$ cat config.mk
export PLATFORM = asap7
export DESIGN_NAME = pipe_hazard_ctrl_flat
export DESIGN_NICKNAME = d
export VERILOG_FILES = /design/src/rtl/y86_pkg.sv /design/src/rtl/pipe_hazard_ctrl_if.sv /design/src/rtl/hazard_detect.sv /design/src/rtl/pipe_hazard_ctrl.sv /design/src/flat_wrapper.sv
export SDC_FILE = /design/constraint.sdc
export NUM_CORES = 1
export LEC_CHECK = 0
export BUFFER_PORTS_ARGS = -buffer_cell BUFx2_ASAP7_75t_R
export CAP_MARGIN = 20
export CELL_PAD_IN_SITES_DETAIL_PLACEMENT = 0
export CELL_PAD_IN_SITES_GLOBAL_PLACEMENT = 1
export CORE_MARGIN = 0.75
export CORE_UTILIZATION = 42
export CORNER = BC
export CTS_CLUSTER_DIAMETER = 15
export DETAILED_ROUTE_END_ITERATION = 16
export PLACE_DENSITY_LB_ADDON = 0.1
export SETUP_SLACK_MARGIN = 50.0
export SYNTH_ARGS = -nofsm -noshare
export SYNTH_HDL_FRONTEND = slang
export SYNTH_SLANG_ARGS = --single-unit
$ cat constraint.sdc
# times in ps, capacitances in fF
create_clock -name clk -period 742 [get_ports clk]
set_input_delay 111.3 -clock clk [delete_from_list [all_inputs] [get_ports clk]]
set_output_delay 111.3 -clock clk [all_outputs]
set_load 5 [all_outputs]
$ cat src/rtl/y86_pkg.sv
// Shared Y86-64 encodings used by the pipeline control unit: instruction
// codes, register ids, status codes and the control FSM state type.
package y86_pkg;

  localparam logic [3:0] INOP    = 4'h1;
  localparam logic [3:0] IMRMOVQ = 4'h5;
  localparam logic [3:0] IJXX    = 4'h7;
  localparam logic [3:0] IRET    = 4'h9;
  localparam logic [3:0] IPOPQ   = 4'hB;

  localparam logic [3:0] RNONE   = 4'hF;

  localparam logic [2:0] SAOK    = 3'd1;
  localparam logic [2:0] SHLT    = 3'd2;
  localparam logic [2:0] SADR    = 3'd3;
  localparam logic [2:0] SINS    = 3'd4;

  typedef enum logic {
    ST_RUN    = 1'b0,
    ST_HALTED = 1'b1
  } state_t;

  // True for the statuses that must freeze the pipeline.
  function automatic logic is_exc_stat(input logic [2:0] s);
    return (s == SADR) || (s == SINS) || (s == SHLT);
  endfunction

endpackage

$ cat src/rtl/pipe_hazard_ctrl_if.sv
// Bundle between the pipeline datapath (master) and the control unit (slave).
// There is no valid/ready handshake on this bundle: every signal is a
// per-cycle level. Datapath status is sampled combinationally each cycle and
// the control outputs apply to the pipe registers at the next rising edge.
interface pipe_hazard_ctrl_if #(parameter int CNT_W = 32) ();
  import y86_pkg::*;

  // Datapath status into the control unit
  logic [63:0]      predPC;
  logic [3:0]       D_icode;
  logic [3:0]       d_srcA;
  logic [3:0]       d_srcB;
  logic [3:0]       E_icode;
  logic [3:0]       E_dstM;
  logic             e_Cnd;
  logic [3:0]       M_icode;
  logic             M_Cnd;
  logic [63:0]      M_valA;
  logic [2:0]       m_stat;
  logic [3:0]       W_icode;
  logic [63:0]      W_valM;
  logic [2:0]       W_stat;

  // Control unit outputs back to the datapath
  logic [63:0]      f_pc;
  logic             F_stall;
  logic             D_stall;
  logic             D_bubble;
  logic             E_bubble;
  logic             M_bubble;
  logic             W_stall;
  logic             halted;
  logic [CNT_W-1:0] cyc_cnt;
  logic [CNT_W-1:0] bub_cnt;
  logic [CNT_W-1:0] misp_cnt;
  state_t           dbg_state;

  modport master (
    output predPC, D_icode, d_srcA, d_srcB, E_icode, E_dstM, e_Cnd,
           M_icode, M_Cnd, M_valA, m_stat, W_icode, W_valM, W_stat,
    input  f_pc, F_stall, D_stall, D_bubble, E_bubble, M_bubble, W_stall,
           halted, cyc_cnt, bub_cnt, misp_cnt, dbg_state
  );

  modport slave (
    input  predPC, D_icode, d_srcA, d_srcB, E_icode, E_dstM, e_Cnd,
           M_icode, M_Cnd, M_valA, m_stat, W_icode, W_valM, W_stat,
    output f_pc, F_stall, D_stall, D_bubble, E_bubble, M_bubble, W_stall,
           halted, cyc_cnt, bub_cnt, misp_cnt, dbg_state
  );

endinterface

$ cat src/rtl/hazard_detect.sv
// Pure combinational hazard terms for the 5-stage pipeline:
// load-use, ret in flight, mispredicted branch, and exception status.
module hazard_detect
  import y86_pkg::*;
(
  input  logic [3:0] D_icode,
  input  logic [3:0] d_srcA,
  input  logic [3:0] d_srcB,
  input  logic [3:0] E_icode,
  input  logic [3:0] E_dstM,
  input  logic       e_Cnd,
  input  logic [3:0] M_icode,
  input  logic [2:0] m_stat,
  input  logic [2:0] W_stat,
  output logic       lu,
  output logic       rt,
  output logic       misp,
  output logic       exc
);

  // Evaluate all four hazard conditions from the current stage contents.
  always_comb begin
    lu   = ((E_icode == IMRMOVQ) || (E_icode == IPOPQ)) &&
           (E_dstM != RNONE) &&
           ((E_dstM == d_srcA) || (E_dstM == d_srcB));
    rt   = (D_icode == IRET) || (E_icode == IRET) || (M_icode == IRET);
    misp = (E_icode == IJXX) && !e_Cnd;
    exc  = is_exc_stat(m_stat) || is_exc_stat(W_stat);
  end

endmodule

$ cat src/rtl/pipe_hazard_ctrl.sv
// Pipeline control unit: owns the predicted-PC register, selects the fetch
// PC, turns hazard terms into stall/bubble controls, freezes the pipeline
// once a non-AOK status reaches W, and keeps saturating perf counters.
module pipe_hazard_ctrl
  import y86_pkg::*;
#(
  parameter logic [63:0] RESET_PC = 64'h0,
  parameter int          CNT_W    = 32
) (
  input  logic               clk,
  input  logic               rst_n,
  pipe_hazard_ctrl_if.slave  bus
);

  localparam logic [CNT_W-1:0] CNT_MAX = '1;
  localparam logic [CNT_W-1:0] CNT_ONE = CNT_W'(1);

  logic             lu, rt, misp, exc;
  state_t           state_q, state_d;
  logic [63:0]      pred_pc_q;
  logic [CNT_W-1:0] cyc_q, bub_q, misp_q;
  logic             f_stall, d_stall, d_bubble, e_bubble, m_bubble, w_stall;
  logic             halted_c;

  hazard_detect u_hazard_detect (
    .D_icode (bus.D_icode),
    .d_srcA  (bus.d_srcA),
    .d_srcB  (bus.d_srcB),
    .E_icode (bus.E_icode),
    .E_dstM  (bus.E_dstM),
    .e_Cnd   (bus.e_Cnd),
    .M_icode (bus.M_icode),
    .m_stat  (bus.m_stat),
    .W_stat  (bus.W_stat),
    .lu      (lu),
    .rt      (rt),
    .misp    (misp),
    .exc     (exc)
  );

  // Fetch PC: a not-taken branch reaching M wins, then a ret return address
  // in W, otherwise the prediction held in the F register.
  always_comb begin
    bus.f_pc = pred_pc_q;
    if ((bus.M_icode == IJXX) && !bus.M_Cnd) begin
      bus.f_pc = bus.M_valA;
    end else if (bus.W_icode == IRET) begin
      bus.f_pc = bus.W_valM;
    end
  end

  // FSM next state and pipe-register controls. A load-use stalls D rather
  // than bubbling it even when a ret is also in flight.
  always_comb begin
    state_d  = state_q;
    f_stall  = lu | rt;
    d_stall  = lu;
    d_bubble = misp | (~lu & rt);
    e_bubble = misp | lu;
    m_bubble = exc;
    w_stall  = (bus.W_stat != SAOK);
    halted_c = 1'b0;
    case (state_q)
      ST_RUN: begin
        if (bus.W_stat != SAOK) state_d = ST_HALTED;
      end
      ST_HALTED: begin
        f_stall  = 1'b1;
        d_stall  = 1'b1;
        d_bubble = 1'b0;
        e_bubble = 1'b0;
        m_bubble = 1'b1;
        w_stall  = 1'b1;
        halted_c = 1'b1;
      end
      default: state_d = ST_RUN;
    endcase
  end

  // FSM state register; HALTED is left only through reset.
  always_ff @(posedge clk or negedge rst_n) begin
    if (!rst_n) state_q <= ST_RUN;
    else        state_q <= state_d;
  end

  // Predicted-PC register follows the predictor unless F is held or halted.
  always_ff @(posedge clk or negedge rst_n) begin
    if (!rst_n) begin
      pred_pc_q <= RESET_PC;
    end else if (!f_stall && (state_q == ST_RUN)) begin
      pred_pc_q <= bus.predPC;
    end
  end

  // Saturating perf counters, advancing only while running.
  always_ff @(posedge clk or negedge rst_n) begin
    if (!rst_n) begin
      cyc_q  <= '0;
      bub_q  <= '0;
      misp_q <= '0;
    end else if (state_q == ST_RUN) begin
      if (cyc_q != CNT_MAX) cyc_q <= cyc_q + CNT_ONE;
      if ((d_bubble || e_bubble) && (bub_q != CNT_MAX)) bub_q <= bub_q + CNT_ONE;
      if (misp && (misp_q != CNT_MAX)) misp_q <= misp_q + CNT_ONE;
    end
  end

  assign bus.F_stall   = f_stall;
  assign bus.D_stall   = d_stall;
  assign bus.D_bubble  = d_bubble;
  assign bus.E_bubble  = e_bubble;
  assign bus.M_bubble  = m_bubble;
  assign bus.W_stall   = w_stall;
  assign bus.halted    = halted_c;
  assign bus.cyc_cnt   = cyc_q;
  assign bus.bub_cnt   = bub_q;
  assign bus.misp_cnt  = misp_q;
  assign bus.dbg_state = state_q;

endmodule

$ cat src/flat_wrapper.sv
// flat-port wrapper written by rule: the top's interface ports become plain ports
module pipe_hazard_ctrl_flat import y86_pkg::*;
#(
  parameter logic [63:0] RESET_PC = 64'h0,
  parameter int          CNT_W    = 32
)
  (clk, rst_n, bus_predPC, bus_D_icode, bus_d_srcA, bus_d_srcB, bus_E_icode, bus_E_dstM, bus_e_Cnd, bus_M_icode, bus_M_Cnd, bus_M_valA, bus_m_stat, bus_W_icode, bus_W_valM, bus_W_stat, bus_f_pc, bus_F_stall, bus_D_stall, bus_D_bubble, bus_E_bubble, bus_M_bubble, bus_W_stall, bus_halted, bus_cyc_cnt, bus_bub_cnt, bus_misp_cnt, bus_dbg_state);
  pipe_hazard_ctrl_if #(.CNT_W(CNT_W)) bus_i ();
  input  logic clk;
  input  logic rst_n;
  input wire logic [$bits(bus_i.predPC)-1:0] bus_predPC;
  input wire logic [$bits(bus_i.D_icode)-1:0] bus_D_icode;
  input wire logic [$bits(bus_i.d_srcA)-1:0] bus_d_srcA;
  input wire logic [$bits(bus_i.d_srcB)-1:0] bus_d_srcB;
  input wire logic [$bits(bus_i.E_icode)-1:0] bus_E_icode;
  input wire logic [$bits(bus_i.E_dstM)-1:0] bus_E_dstM;
  input wire logic [$bits(bus_i.e_Cnd)-1:0] bus_e_Cnd;
  input wire logic [$bits(bus_i.M_icode)-1:0] bus_M_icode;
  input wire logic [$bits(bus_i.M_Cnd)-1:0] bus_M_Cnd;
  input wire logic [$bits(bus_i.M_valA)-1:0] bus_M_valA;
  input wire logic [$bits(bus_i.m_stat)-1:0] bus_m_stat;
  input wire logic [$bits(bus_i.W_icode)-1:0] bus_W_icode;
  input wire logic [$bits(bus_i.W_valM)-1:0] bus_W_valM;
  input wire logic [$bits(bus_i.W_stat)-1:0] bus_W_stat;
  output wire logic [$bits(bus_i.f_pc)-1:0] bus_f_pc;
  output wire logic [$bits(bus_i.F_stall)-1:0] bus_F_stall;
  output wire logic [$bits(bus_i.D_stall)-1:0] bus_D_stall;
  output wire logic [$bits(bus_i.D_bubble)-1:0] bus_D_bubble;
  output wire logic [$bits(bus_i.E_bubble)-1:0] bus_E_bubble;
  output wire logic [$bits(bus_i.M_bubble)-1:0] bus_M_bubble;
  output wire logic [$bits(bus_i.W_stall)-1:0] bus_W_stall;
  output wire logic [$bits(bus_i.halted)-1:0] bus_halted;
  output wire logic [$bits(bus_i.cyc_cnt)-1:0] bus_cyc_cnt;
  output wire logic [$bits(bus_i.bub_cnt)-1:0] bus_bub_cnt;
  output wire logic [$bits(bus_i.misp_cnt)-1:0] bus_misp_cnt;
  output wire logic [$bits(bus_i.dbg_state)-1:0] bus_dbg_state;
  assign bus_i.predPC = bus_predPC;
  assign bus_i.D_icode = bus_D_icode;
  assign bus_i.d_srcA = bus_d_srcA;
  assign bus_i.d_srcB = bus_d_srcB;
  assign bus_i.E_icode = bus_E_icode;
  assign bus_i.E_dstM = bus_E_dstM;
  assign bus_i.e_Cnd = bus_e_Cnd;
  assign bus_i.M_icode = bus_M_icode;
  assign bus_i.M_Cnd = bus_M_Cnd;
  assign bus_i.M_valA = bus_M_valA;
  assign bus_i.m_stat = bus_m_stat;
  assign bus_i.W_icode = bus_W_icode;
  assign bus_i.W_valM = bus_W_valM;
  assign bus_i.W_stat = bus_W_stat;
  assign bus_f_pc = bus_i.f_pc;
  assign bus_F_stall = bus_i.F_stall;
  assign bus_D_stall = bus_i.D_stall;
  assign bus_D_bubble = bus_i.D_bubble;
  assign bus_E_bubble = bus_i.E_bubble;
  assign bus_M_bubble = bus_i.M_bubble;
  assign bus_W_stall = bus_i.W_stall;
  assign bus_halted = bus_i.halted;
  assign bus_cyc_cnt = bus_i.cyc_cnt;
  assign bus_bub_cnt = bus_i.bub_cnt;
  assign bus_misp_cnt = bus_i.misp_cnt;
  assign bus_dbg_state = bus_i.dbg_state;
  pipe_hazard_ctrl #(.RESET_PC(RESET_PC), .CNT_W(CNT_W)) u_core (.clk(clk), .rst_n(rst_n), .bus(bus_i));
endmodule
$ cat asap7_excerpts/config.mk
# From asap7/config.mk (excerpt)
# The design's config.mk overrides what is set with ?=.
export DONT_USE_CELLS          = *x1p*_ASAP7* *xp*_ASAP7*
export DONT_USE_CELLS          += SDF* ICG*
export MIN_ROUTING_LAYER       ?= M2
export MIN_CLK_ROUTING_LAYER   ?= M4
export MAX_ROUTING_LAYER       ?= M7
$ cat asap7_excerpts/tech.lef
# From asap7/lef/asap7_tech_1x_201209.lef (excerpt)
LAYER M1
  TYPE ROUTING ;
  DIRECTION VERTICAL ;
  PITCH 0.036 ;
  WIDTH 0.018 ;
END M1
LAYER M2
  TYPE ROUTING ;
  DIRECTION HORIZONTAL ;
  WIDTH 0.018 ;
  PITCH 0.045 0.036 ;
END M2
LAYER M3
  TYPE ROUTING ;
  DIRECTION VERTICAL ;
  PITCH 0.036 ;
  WIDTH 0.018 ;
END M3
LAYER M4
  TYPE ROUTING ;
  DIRECTION HORIZONTAL ;
  PITCH 0.048 ;
  WIDTH 0.024 ;
END M4
LAYER M5
  TYPE ROUTING ;
  DIRECTION VERTICAL ;
  PITCH 0.048 ;
  WIDTH 0.024 ;
END M5
LAYER M6
  TYPE ROUTING ;
  DIRECTION HORIZONTAL ;
  PITCH 0.064 ;
  WIDTH 0.032 ;
END M6
LAYER M7
  TYPE ROUTING ;
  DIRECTION VERTICAL ;
  PITCH 0.064 ;
  WIDTH 0.032 ;
  TYPE ROUTING ;
  DIRECTION VERTICAL ;
END M7
# From asap7/lef/asap7sc7p5t_28_R_1x_220121a.lef (excerpt)
SITE asap7sc7p5t
  CLASS CORE ;
  SIZE 0.054 BY 0.270 ;
END asap7sc7p5t
$ cat asap7_excerpts/setRC.tcl
# From asap7/setRC.tcl (excerpt)
# kohm/um and fF/um, for estimates until the routed wires are extracted.
set_layer_rc -layer M2 -resistance 4.62311E-02 -capacitance 1.84542E-01
set_layer_rc -layer M3 -resistance 3.63251E-02 -capacitance 1.53955E-01
set_layer_rc -layer M4 -resistance 2.03083E-02 -capacitance 1.89434E-01
set_layer_rc -layer M5 -resistance 1.93005E-02 -capacitance 1.71593E-01
set_layer_rc -layer M6 -resistance 1.18619E-02 -capacitance 1.76146E-01
set_layer_rc -layer M7 -resistance 1.25311E-02 -capacitance 1.47030E-01
set_wire_rc -signal -resistance 3.23151E-02 -capacitance 1.73323E-01
set_wire_rc -clock -resistance 5.13971E-02 -capacitance 1.44549E-01
$ cat asap7_excerpts/cells.lib
/* Parts of the Liberty data used for synthesis and timing (excerpt, values as in the source). It
   holds, for a selection of cell families, the type with the most total area after synthesis (run
   1). It also covers part of the worst setup path after layout (run 1). Delay tables are given for
   some arcs of that path, cut to the rows and columns near its slews and loads. Of an arc's
   conditions, only those that set its delay on the path are kept. The other tables are samples, cut
   to their first index points. Units and nominal conditions, the same in each file, are given once.
   Everything else is left out. */
/* asap7/lib/NLDM/asap7sc7p5t_INVBUF_RVT_FF_nldm_220122.lib.gz */
library (asap7sc7p5t_INVBUF_RVT_FF_nldm_211120) {
  delay_model : table_lookup;
  capacitive_load_unit (1,ff);
  leakage_power_unit : "1pW";
  time_unit : "1ps";
  voltage_unit : "1V";
  nom_temperature : 0;
  nom_voltage : 0.77;
  operating_conditions (PVT_0P77V_0C) {
    process : 1;
    temperature : 0;
    voltage : 0.77;
  }
  lu_table_template (delay_template_7x7_x1) {
    variable_1 : input_net_transition;
    variable_2 : total_output_net_capacitance;
  }
  cell (BUFx3_ASAP7_75t_R) {
    area : 0.08748;
    pin (Y) {
      direction : output;
      function : "A";
      max_capacitance : 92.16;
      timing () {
        related_pin : "A";
        timing_sense : positive_unate;
        timing_type : combinational;
        cell_fall (delay_template_7x7_x1) {
          index_1 ("160, 320");
          index_2 ("11.52, 23.04");
          values ( \
            "47.4446, 56.6964", \
            "61.3955, 71.0156" \
          );
        }
      }
    }
    pin (A) {
      direction : input;
      capacitance : 0.693513;
    }
  }
  cell (INVx1_ASAP7_75t_R) {
    area : 0.04374;
    leakage_power () {
      value : 32.6162;
    }
    pin (Y) {
      direction : output;
      function : "!A";
      max_capacitance : 46.08;
      timing () {
        related_pin : "A";
        timing_sense : negative_unate;
        timing_type : combinational;
        cell_rise (delay_template_7x7_x1) {
          index_1 ("10, 20, 40");
          index_2 ("0.72, 1.44");
          values ( \
            "6.61307, 8.77241", \
            "8.68634, 11.5546", \
            "11.5826, 15.3862" \
          );
        }
      }
    }
    pin (A) {
      direction : input;
      capacitance : 0.683716;
    }
  }
}
/* asap7/lib/NLDM/asap7sc7p5t_OA_RVT_FF_nldm_211120.lib.gz */
library (asap7sc7p5t_OA_RVT_FF_nldm_211120) {
  lu_table_template (delay_template_7x7_x1) {
    variable_1 : input_net_transition;
    variable_2 : total_output_net_capacitance;
  }
  cell (OA211x2_ASAP7_75t_R) {
    area : 0.11664;
    leakage_power () {
      value : 109.87;
    }
    pin (Y) {
      direction : output;
      function : "(A1 * B * C) + (A2 * B * C)";
      max_capacitance : 92.16;
    }
    pin (A1) {
      direction : input;
      capacitance : 0.541166;
    }
    pin (A2) {
      direction : input;
      capacitance : 0.570419;
    }
    pin (B) {
      direction : input;
      capacitance : 0.437017;
    }
    pin (C) {
      direction : input;
      capacitance : 0.447261;
    }
  }
  cell (OA21x2_ASAP7_75t_R) {
    area : 0.10206;
    pin (Y) {
      direction : output;
      function : "(A1 * B) + (A2 * B)";
      max_capacitance : 92.16;
      timing () {
        related_pin : "B";
        timing_sense : positive_unate;
        timing_type : combinational;
        when : "(A1 * !A2)";
        cell_rise (delay_template_7x7_x1) {
          index_1 ("5, 10");
          index_2 ("1.44, 2.88");
          values ( \
            "16.2206, 18.7715", \
            "17.1387, 19.688" \
          );
        }
      }
    }
    pin (A1) {
      direction : input;
      capacitance : 0.618357;
    }
    pin (A2) {
      direction : input;
      capacitance : 0.64849;
    }
    pin (B) {
      direction : input;
      capacitance : 0.636321;
    }
  }
}
/* asap7/lib/NLDM/asap7sc7p5t_SIMPLE_RVT_FF_nldm_211120.lib.gz */
library (asap7sc7p5t_SIMPLE_RVT_FF_nldm_250407) {
  lu_table_template (delay_template_7x7) {
    variable_1 : input_net_transition;
    variable_2 : total_output_net_capacitance;
  }
  cell (NOR2x1_ASAP7_75t_R) {
    area : 0.08748;
    cell_leakage_power : 45.8729;
    leakage_power () {
      value : 45.8729;
    }
    pin (Y) {
      direction : output;
      function : "(!A * !B)";
      max_capacitance : 46.08;
    }
    pin (A) {
      direction : input;
      capacitance : 1.08944;
    }
    pin (B) {
      direction : input;
      capacitance : 1.10419;
    }
  }
  cell (OR5x2_ASAP7_75t_R) {
    area : 0.13122;
    pin (Y) {
      direction : output;
      function : "(A) + (B) + (C) + (D) + (E)";
      max_capacitance : 92.16;
      timing () {
        related_pin : "D";
        timing_sense : positive_unate;
        timing_type : combinational;
        cell_fall (delay_template_7x7) {
          index_1 ("5, 10");
          index_2 ("23.04, 46.08, 92.16");
          values ( \
            "72.3938, 100.468, 154.432", \
            "73.332, 101.43, 155.408" \
          );
        }
      }
    }
    pin (A) {
      direction : input;
      capacitance : 0.567263;
    }
    pin (B) {
      direction : input;
      capacitance : 0.522543;
    }
    pin (C) {
      direction : input;
      capacitance : 0.520554;
    }
    pin (D) {
      direction : input;
      capacitance : 0.52043;
    }
    pin (E) {
      direction : input;
      capacitance : 0.562403;
    }
  }
  cell (XNOR2x2_ASAP7_75t_R) {
    area : 0.16038;
    cell_leakage_power : 154.365;
    leakage_power () {
      value : 154.365;
    }
    pin (Y) {
      direction : output;
      function : "(A * B) + (!A * !B)";
      max_capacitance : 92.16;
    }
    pin (A) {
      direction : input;
      capacitance : 1.08224;
    }
    pin (B) {
      direction : input;
      capacitance : 1.01434;
    }
  }
}
/* asap7/lib/NLDM/asap7sc7p5t_SEQ_RVT_FF_nldm_220123.lib */
library (asap7sc7p5t_SEQ_RVT_FF_nldm_220123) {
  power_lut_template (passive_power_template_7x1) {
    variable_1 : input_transition_time;
  }
  cell (DFFASRHQNx1_ASAP7_75t_R) {
    area : 0.37908;
    leakage_power () {
      value : 190.671;
    }
    pin (QN) {
      direction : output;
      function : "IQN";
      max_capacitance : 46.08;
    }
    pin (CLK) {
      direction : input;
      capacitance : 0.503152;
      internal_power () {
        when : "(!D * !RESETN * !SETN * !QN)";
        rise_power (passive_power_template_7x1) {
          index_1 ("5, 10");
          values ( \
            "0.3345, 0.32966" \
          );
        }
      }
    }
    pin (D) {
      direction : input;
      capacitance : 0.623429;
    }
    pin (RESETN) {
      direction : input;
      capacitance : 0.802909;
    }
    pin (SETN) {
      direction : input;
      capacitance : 1.16446;
    }
    ff (IQN,IQNN) {
      clear : "!SETN";
      clocked_on : "CLK";
      next_state : "!D";
      preset : "!RESETN";
    }
  }
}
Yosys cells after proc, flatten, opt, wreduce, memory -nomap -nowiden
Index checks and enable logic that the tools add are counted.
{"block": "op_classes", "addsub": 3, "eq_ne": 21, "muxes": 11, "bitwise_logic": 6, "reduce_logical": 23}
{"cell": "$mux 64", "n": 2}
{"cell": "$add 32x1->32 const B", "n": 3}
{"cell": "$ne 32x32->1 const B", "n": 3}
{"cell": "$eq 4x4->1 const B", "n": 5}
{"cell": "$eq 3x2->1 const B", "n": 4}
{"cell": "$eq 4x3->1 const B", "n": 3}
{"cell": "$logic_or 1x1->1", "n": 10}
{"cell": "$mux 1", "n": 9}
{"cell": "$eq 4x4->1", "n": 2}
{"cell": "$logic_and 1x1->1", "n": 7}
{"cell": "$eq 3x3->1 const B", "n": 2}
{"cell": "$reduce_and 2->1", "n": 3}
{"cell": "$ne 4x4->1 const B", "n": 1}
{"cell": "$logic_not 1->1", "n": 3}
{"cell": "$ne 3x1->1 const B", "n": 1}
{"cell": "$or 1x1->1", "n": 3}
{"cell": "$not 1->1", "n": 2}
{"cell": "$and 1x1->1", "n": 1}
{"block": "totals", "ff_bits": 161, "in_bits": 230, "output_inout_bits": 168, "word_cells": 69}

Logic depth before layout (Yosys ltp)
Gate-level depths: netlist (run 1).
{"block": "depth", "word_depth": 11, "depth_mapped": 8, "ltp_nobuf": 6}

Hierarchy
From an unflattened synthesis (run 1), not the netlist that was laid out.
{"block": "hier_totals", "cells_unflattened": 1025, "hier_area_um2": 139.195}
{"mod": "pipe_hazard_ctrl", "instances": 1, "cells_each": 994, "area_per_inst_um2": 135.813, "seq_area_each_um2": 61.032}
{"mod": "hazard_detect", "instances": 1, "cells_each": 31, "area_per_inst_um2": 3.383, "seq_area_each_um2": 0.000}

Least setup slack after synthesis (run 1)
Ideal clock, no wire load.
{"block": "synth_timing", "path_kind": "input to output", "startpoint": "input port bus_d_srcA[1]", "endpoint": "output port bus_F_stall", "arrival_ps": 261.4, "t_required_ps": 630.7, "setup_slack_ps": 369.3, "stages": 7, "path_buffers": 2, "path_cell_list": "XOR2x2 OR4x1 AO221x1 AND3x1 BUFx2 BUFx2 INVx1"}
{"block": "synth_via", "elab_chain_len": 5}
{"item": "from (decl)", "line": "flat_wrapper.sv:13", "source": "input wire logic [$bits(bus_i.d_srcA)-1:0] bus_d_srcA;"}
{"item": "$eq 4x4->1", "line": "hazard_detect.sv:25", "source": "((E_dstM == d_srcA) || (E_dstM == d_srcB));"}
{"item": "$logic_or 1x1->1", "line": "hazard_detect.sv:25"}
{"item": "$logic_and 1x1->1", "line": "hazard_detect.sv:24", "source": "(E_dstM != RNONE) &&"}
{"item": "$or 1x1->1", "line": "pipe_hazard_ctrl.sv:56", "source": "f_stall = lu | rt;"}
{"item": "$mux 1", "line": "pipe_hazard_ctrl.sv:63", "source": "case (state_q)"}
{"item": "to (decl)", "line": "flat_wrapper.sv:26", "source": "output wire logic [$bits(bus_i.F_stall)-1:0] bus_F_stall;"}
Every way passes these cells.

Worst setup path after layout (run 1)
{"block": "layout_timing", "startpoint": "input port bus_M_icode[0]", "endpoint": "output port bus_f_pc[0]"}
{"block": "layout_via", "elab_chain_len": 3}
{"item": "from (decl)", "line": "flat_wrapper.sv:18", "source": "input wire logic [$bits(bus_i.M_icode)-1:0] bus_M_icode;"}
{"item": "$eq 4x3->1", "line": "pipe_hazard_ctrl.sv:45", "source": "if ((bus.M_icode == IJXX) && !bus.M_Cnd) begin"}
{"item": "$logic_and 1x1->1", "line": "pipe_hazard_ctrl.sv:45"}
{"item": "$mux 64", "line": "pipe_hazard_ctrl.sv:45"}
{"item": "to (decl)", "line": "flat_wrapper.sv:25", "source": "output wire logic [$bits(bus_i.f_pc)-1:0] bus_f_pc;"}
Every way passes these cells.

Use of the excerpt's cells after synthesis (run 1)
{"cell": "DFFASRHQNx1", "n": 161, "total_area_um2": 61.032}
{"cell": "XNOR2x2", "n": 57, "total_area_um2": 9.142}
{"cell": "INVx1", "n": 180, "total_area_um2": 7.873}
{"cell": "OA211x2", "n": 65, "total_area_um2": 7.582}
{"cell": "OA21x2", "n": 69, "total_area_um2": 7.042}
{"cell": "NOR2x1", "n": 75, "total_area_um2": 6.561}
{"cell": "BUFx3", "n": 2, "total_area_um2": 0.175}
{"cell": "other types (23)", "n": 404, "total_area_um2": 38.622}
{"cell": "total", "n": 1013, "total_area_um2": 138.029}

Worst setup path after layout (run 1), arc by arc
Extracted parasitics: loads include the wires, and delays are computed at the effective capacitance, not at the whole load.
{"block": "layout_launch", "path_kind": "input to output", "port_arrival_ps": 111.3}
{"cell": "BUFx2", "arc": "A to Y", "edge_in_out": "rise to rise", "input_wire_delay_ps": 0.0, "input_transition_ps": 0.1, "fanout": 1, "load_fF": 0.73, "arc_delay_ps": 10.2, "out_arrival_ps": 121.5}
{"cell": "INVx1", "arc": "A to Y", "edge_in_out": "rise to fall", "input_wire_delay_ps": 0.1, "input_transition_ps": 5.5, "fanout": 2, "load_fF": 1.37, "arc_delay_ps": 6.3, "out_arrival_ps": 127.9}
{"cell": "OR5x2", "arc": "D to Y", "edge_in_out": "fall to fall", "input_wire_delay_ps": 0.1, "input_transition_ps": 8.6, "fanout": 67, "load_fF": 46.80, "arc_delay_ps": 70.5, "out_arrival_ps": 198.5}
{"cell": "BUFx3", "arc": "A to Y", "edge_in_out": "fall to fall", "input_wire_delay_ps": 46.0, "input_transition_ps": 197.4, "fanout": 31, "load_fF": 21.93, "arc_delay_ps": 55.8, "out_arrival_ps": 300.3}
{"cell": "OA211x2", "arc": "C to Y", "edge_in_out": "fall to fall", "input_wire_delay_ps": 5.7, "input_transition_ps": 50.2, "fanout": 1, "load_fF": 1.00, "arc_delay_ps": 41.2, "out_arrival_ps": 347.3}
{"cell": "INVx1", "arc": "A to Y", "edge_in_out": "fall to rise", "input_wire_delay_ps": 0.1, "input_transition_ps": 12.2, "fanout": 1, "load_fF": 0.86, "arc_delay_ps": 7.5, "out_arrival_ps": 354.9}
{"cell": "OA21x2", "arc": "B to Y", "edge_in_out": "rise to rise", "input_wire_delay_ps": 0.1, "input_transition_ps": 8.7, "fanout": 1, "load_fF": 0.62, "arc_delay_ps": 15.4, "out_arrival_ps": 370.4}
{"cell": "BUFx2", "arc": "A to Y", "edge_in_out": "rise to rise", "input_wire_delay_ps": 0.0, "input_transition_ps": 7.5, "fanout": 1, "load_fF": 5.17, "arc_delay_ps": 19.0, "out_arrival_ps": 389.4}
{"block": "layout_path_end", "arrival_ps": 389.7, "t_required_ps": 630.7, "setup_slack_ps": 241.0}

==> qor.yml, run 1 <==
timing:
  holdWs_ps: 40.1
  relSlewSlack_pct: 15.6
  finalSetupTns_ps: 0
  tightest_slew_ps: 270
  fmax_ghz: 2.00
  hold_viol: 0
  fin_crit_ps: 501
  rsz0062_at_grt: "no"
  skew_ps: 5.80
  drv_slew: 0
  setup_viol: 0
  period_share_pct: 67.5
clock_tree:
  cts_inserted_buffers: 17
  root_buffer: "BUFx4"
  cts_tree: "built"
  cts.sinks: 161
  cts_buffer_depth: 2
  cts_setup_buffers: 0
  cts_hold_buf: 0
  worstSkewPairLatency_ps: 65
  cts_resized: 0
  clk_pin_slew_ps: 13
  htreeDepth: 4
logic_synthesis:
  yosys_warnings: 1
  synthCells: 1013
  synthFlopType: "DFFASRHQNx1"
  ys_types: 30
  synth_top_area_share_pct: 44.2
  yosysMostFrequentCell: "INVx1"
  synthTopCellsByCount: "INVx1 (180), DFFASRHQNx1 (161), NOR2x1 (75)"
  synth_top_area_cell: "DFFASRHQNx1"
  ys_seq_area_share_pct: 44.2
  syn_area_sq_um: 138
  ys_seq_elements: 161
  synthArstFlopShare_pct: 100
  synth_area_leaders: "DFFASRHQNx1 (44%), XNOR2x2 (6.6%), INVx1 (5.7%), OA211x2 (5.5%), OA21x2 (5.1%)"
  syn_area_per_cell_sq_um: 0.136
finish:
  num-nets-final: 1769
  instances_no_fill: 1683
  antenna_cells: 0
  area_growth_pct: 30.0
  fin_area_sq_um: 179
  layout-drive-gt1-share_pct: 43.6
global_route:
  grt_max_degree: 129
  grt_pass1_wl_mm: 5.08
  grtUsageTotal_pct: 10.3
  grt_pass1_vias: 10000
  grt_overflow_total: 0
routing:
  route.detailed.drc: 0
  wl_per_cell_microns: 1.99
  dr.pass1.iters: 4
  drtAntennaViolNets: 0
  drt_iter0_drc: 323
  avgViaCountPerCell: 6.42
  wl_mm: 3.34
  num_vias: 10800
critical_path:
  worstPathCellList: "BUFx2 > INVx1 > OR5x2 > BUFx3 > OA211x2 > INVx1 > OA21x2 > BUFx2"
  critPathMaxFanout: 67
  critical_path_arrival_ps: 390
  path_buf_inv: 5
  critPathTopFamily: "buffers and inverters"
  cp.required_ps: 631
  crit_slowest_cell: "OR5x2"
  critical_path_class: "primary input to output pin"
  crit_path_start_kind: "primary input"
  max_stage_delay_ps: 71
  endpoint_kind: "output pin"
place:
  place_hpwl_mm: 2.59
  routabilityCongestion: 0.565
  io_buffers: 397
  dpl_cell_area_sq_um: 174
  dp.cells: 1652
die:
  num_rows: 66
  die_x_microns: 19.6
  start_util_pct: 42.8
  die_h_microns: 19.6
  core_sq_um: 322
  dieArea_sq_um: 385
  io_pins: 398
pwr:
  powerDensity_nw_per_um2: 4030
  fin_total_pwr_mw: 0.723
  ir_drop_mv: 1.63
  power_leakage_nw: 104
min_path:
  hold_path.class: "flip-flop to flip-flop"
status:
  status: "finished, final reports clean"
job:
  cap_viol_max_count: 0
==> per-stage QoR <==
| stage | utilization (%) | worst slack (ps) |
|---|---|---|
| floorplan | - | 369 |
| global placement | 54.1 | 257 |
| detailed placement | 54.1 | 259 |
| CTS | 55.7 | 258 |
| global route | 55.7 | 238 |
| finish | 55.7 | 241 |
==> worst register-to-register path: cells and delay by family, from the launching register on <==
| kind | cells | stage delay [ps] |
|---|---|---|
| AO/OA/AOI/OAI | 1 | 50 |
| AND/OR/NAND/NOR | 4 | 156 |
| flip-flops | 1 | 54 |
| XOR/XNOR | 1 | 22 |
==> layout by cell type, fill, tap and decap left out, drive strengths merged, types with 62 or more instances in the layout <==
master / n
TIEHI: 161
OA211: 65
OA21: 69
NAND2: 71
XNOR2: 62
BUF: 426
DFFASRHQN: 161
INV: 188
NOR2: 75
AO21: 69
==> flip-flops by register name, summed over array words and instances (netlist names) <==
name / count
u_core.bus.bub_cnt: 32
u_core.bus.cyc_cnt: 32
u_core.bus.dbg_state: 1
u_core.bus.misp_cnt: 32
u_core.pred_pc_q: 64
==> report_power, final <==
part	total (mW)	internal [mW]	switching, mW
Clock	0.296	0.171	0.125
Combinational	0.154	0.0760	0.0781
Sequential	0.272	0.260	0.0119
Total	0.723	0.507	0.215
==> per-layer routing <==
| metal | vias to the layer above | global-route usage [%] | wire [microns] |
|---|---|---|---|
| M7 | - | 0 | 0 |
| M6 | 4 | 0 | 0 |
| M5 | 4 | 5.03 | 258 |
| M4 | 219 | 4.78 | 423 |
| M3 | 667 | 17.2 | 1340 |
| M2 | 5710 | 24.5 | 1320 |
| M1 | 4207 | - | - |
==> layout make-up <==
class,count,area (sq um)
tap,132,3.85
tie,161,7.04
timing repair buffer,402,29.5
inverter,181,7.93
sequential,161,61.0
clock buffer,24,4.46
multi-input combinational,615,65.1
fill,1914,143
clock inverter,7,0.583
==> cell families (layout without fill, tap and decap cells) <==
| family | count (synthesis) | count (layout) | synth area share (%) |
|---|---|---|---|
| other | 1 | 161 | 0.0317 |
| flip-flops | 161 | 161 | 44.2 |
| AND/OR/NAND/NOR | 311 | 311 | 20.9 |
| XOR/XNOR | 70 | 70 | 8.19 |
| AO/OA/AOI/OAI | 234 | 234 | 17.9 |
| buffers and inverters | 236 | 614 | 8.73 |
==> path summary, 6_finish.rpt <==
check | from | endpoint | slack, ps | depth (start not counted)
max | bus_M_icode[0] | bus_f_pc[0] | 241 | 8
min | u_core.bus.cyc_cnt[31]$_DFFE_PN0P_ | u_core.bus.cyc_cnt[31]$_DFFE_PN0P_ | 40 | 1
max reg2reg | u_core.bus.bub_cnt[1]$_DFFE_PN0P_ | u_core.bus.bub_cnt[7]$_DFFE_PN0P_ | 447 | 6
min reg2reg | u_core.bus.cyc_cnt[31]$_DFFE_PN0P_ | u_core.bus.cyc_cnt[31]$_DFFE_PN0P_ | 40 | 1
max in group asynchronous | rst_n | u_core.pred_pc_q[31]$_DFFE_PN0P_ | 546 | 2
min in group asynchronous | rst_n | u_core.bus.misp_cnt[20]$_DFFE_PN0P_ | 53 | 1
(Power assumes the default switching activity.)
==> run 2: changes to the inputs <==
--- a/config.mk
+++ b/config.mk
@@ -10,7 +10,7 @@
 export CELL_PAD_IN_SITES_DETAIL_PLACEMENT = 0
 export CELL_PAD_IN_SITES_GLOBAL_PLACEMENT = 1
 export CORE_MARGIN = 0.75
-export CORE_UTILIZATION = 42
+export CORE_UTILIZATION = 36
 export CORNER = BC
 export CTS_CLUSTER_DIAMETER = 15
 export DETAILED_ROUTE_END_ITERATION = 16
==> constraint.sdc (replaced) <==
# times in ps, capacitances in fF
create_clock -name clk -period 443 [get_ports clk]
set_input_delay 66.45 -clock clk [delete_from_list [all_inputs] [get_ports clk]]
set_output_delay 66.45 -clock clk [all_outputs]
set_load 5 [all_outputs]
==> run 2 against run 1 <==
Register-to-register slack lost 300 ps. Die area rose by 15%. Cell count is 1.1% higher. Global-route usage shrank 1.1 points. Sequential power increased by 67%. Sequential share of layout area shrank 0.20 points. Setup slack got worse by 150 ps. Core utilization down 8.2 points. Largest power group unchanged.
==> qor.yml, run 2 (same netlist as run 1, synthesis figures left out) <==
status:
  status: "finished, final reports clean"  # unchanged
routing:
  wl_m2_mm: 1.39  # was 1.32 mm
  num_vias: 10700  # was 10800
  dr_wl_m3_mm: 1.40  # was 1.34 mm
  drtAntennaViolNets: 0  # unchanged
  dr.pass1.iters: 4  # unchanged
  wl_m4_microns: 407  # was 423 microns
  drt_iter0_drc: 242  # was 323
  wl_mm: 3.43  # was 3.34 mm
  avgViaCountPerCell: 6.30  # was 6.42
  route.detailed.drc: 0  # unchanged
  wl_per_cell_microns: 2.02  # was 1.99 microns
timing:
  fin_crit_ps: 357
  final.setup.worst_slack_ps: 86.1  # was 241 ps
  rsz0062_at_grt: "no"  # unchanged
  relSlewSlack_pct: 35.1  # was 15.6%
  drv_slew: 0  # unchanged
  finalSetupTns_ps: 0  # unchanged
  fmax_ghz: 2.80
  hold_viol: 0  # unchanged
  skew_ps: 5.68  # was 5.80 ps
  period_share_pct: 80.6
  setup_viol: 0  # unchanged
  tightest_slew_ps: 208  # was 270 ps
finish:
  antenna_cells: 0  # unchanged
  largest_reg_flops: 64  # unchanged
  area_growth_pct: 30.8  # was 30.0%
  fin_area_sq_um: 181  # was 179 sq um
  layout-drive-gt1-share_pct: 43.9  # was 43.6%
  fill_cells: 2170  # was 1914
  mostFrequentLayoutCells: "BUFx2 (398), INVx1 (180), DFFASRHQNx1 (161), TIEHIx1 (161), NOR2x1 (75)"  # was BUFx2 (399), INVx1 (180), DFFASRHQNx1 (161), TIEHIx1 (161), NOR2x1 (75)
  regMostFlops: "u_core.pred_pc_q"  # unchanged
  layout_commonest_cell: "BUFx2"  # unchanged
  num-nets-final: 1775  # was 1769
  instances_no_fill: 1702  # was 1683
die:
  start_util_pct: 36.3  # was 42.8%
  dieArea_sq_um: 444  # was 385 sq um
  core_sq_um: 380  # was 322 sq um
  num_rows: 72  # was 66
  die_x_microns: 21.1  # was 19.6 microns
  io_pins: 398  # unchanged
  die_h_microns: 21.1  # was 19.6 microns
place:
  dpl_cell_area_sq_um: 175  # was 174 sq um
  place_ws_ps: 86.6  # was 259 ps
  io_buffers: 397  # unchanged
  dp.cells: 1670  # was 1652
  routabilityCongestion: 0.556  # was 0.565
  place_hpwl_mm: 2.68  # was 2.59 mm
critical_path:
  critPathMaxFanout: 63  # was 67
  critical_path_class: "primary input to output pin"  # unchanged
  critical_path_arrival_ps: 290  # was 390 ps
  cp.required_ps: 377  # was 631 ps
  r2r-end: "u_core.bus.bub_cnt[28]$_DFFE_PN0P_"  # was u_core.bus.bub_cnt[7]$_DFFE_PN0P_
  r2r_setup_slack_ps: 143  # was 447 ps
  regToRegStartpoint: "u_core.bus.bub_cnt[1]$_DFFE_PN0P_"  # unchanged
  reg2reg_depth: 6  # unchanged
  crit_path_start_kind: "primary input"  # unchanged
  endpoint_kind: "output pin"  # unchanged
clock_tree:
  clk_pin_slew_ps: 14  # was 13 ps
  cts_buffer_depth: 2  # unchanged
  cts_hold_buf: 0  # unchanged
  worstSkewPairLatency_ps: 65  # about the same
  htreeDepth: 4  # unchanged
  root_buffer: "BUFx4"  # unchanged
  cts.sinks: 161  # unchanged
  cts_setup_buffers: 0  # unchanged
  cts_inserted_buffers: 17  # unchanged
  cts_tree: "built"  # unchanged
  cts_resized: 0  # unchanged
pwr:
  power_leakage_nw: 105  # was 104 nW
  ir_drop_mv: 3.12  # was 1.63 mV
  powerDensity_nw_per_um2: 6690  # was 4030 nW/um^2
global_route:
  grt_max_degree: 67  # was 129
  grt_pass1_wl_mm: 5.15  # was 5.08 mm
  grt_overflow_total: 0  # unchanged
  grt_pass1_vias: 10000  # about the same
  grtUsageTotal_pct: 9.16  # was 10.3%
min_path:
  hold_path.class: "primary input to async pin"  # was flip-flop to flip-flop
job:
  cap_viol_max_count: 0  # unchanged
## run 2: stage by stage
step | hold slack, ps | power, mW | util [%]
CTS | 11.9 | 1.22 | 47.5
detailed placement | 39.5 | 0.724 | 46.2
finish | 12.5 | 1.21 | 47.5
global placement | 39.6 | 0.723 | 46.2
floorplan | 37.4 | 0.623 | -
global route | 9.64 | 1.25 | 47.5
## run 2: layout make-up
type	instances	area, sq um	area share, %
tap	144	4.20	2.33
tie	161	7.04	3.90
inverter	181	7.93	4.39
clock buffer	22	4.16	2.30
multi-input combinational	615	65.1	36.0
timing repair buffer	408	30.2	16.7
sequential	161	61.0	33.8
clock inverter	10	0.904	0.501
## run 2: how the worst max path moves through the flow
stage / start / end / slack, ps / cells past startpoint
finish: bus_M_icode[0] / bus_f_pc[25] / 86 / 8
global route: bus_M_icode[0] / bus_f_pc[7] / 77 / 8
CTS: bus_M_icode[0] / bus_f_pc[2] / 87 / 8
detailed placement: bus_M_icode[0] / bus_f_pc[2] / 87 / 8
global placement: bus_M_icode[0] / bus_f_pc[38] / 98 / 8
floorplan: bus_d_srcA[1] / bus_F_stall / 160 / 7
## run 2: where the power goes
part / switching, mW / internal, mW
Clock: 0.222 / 0.273
Sequential: 0.0197 / 0.436
Combinational: 0.131 / 0.127
Total: 0.372 / 0.836
## run 2: worst max-delay path, stage by stage
cell and delay (ps):
BUFx2 10, INVx1 6, OR5x2 42, BUFx3 33, OA211x2 58, INVx1 7, OA21x2 15, BUFx2 20
## run 2: per-layer routing
layer	vias to the layer above	GRT usage [%]
M3	628	15.8
M4	220	3.90
M6	0	0
M1	4219	-
M2	5661	22.2
M5	2	3.69
M7	-	0
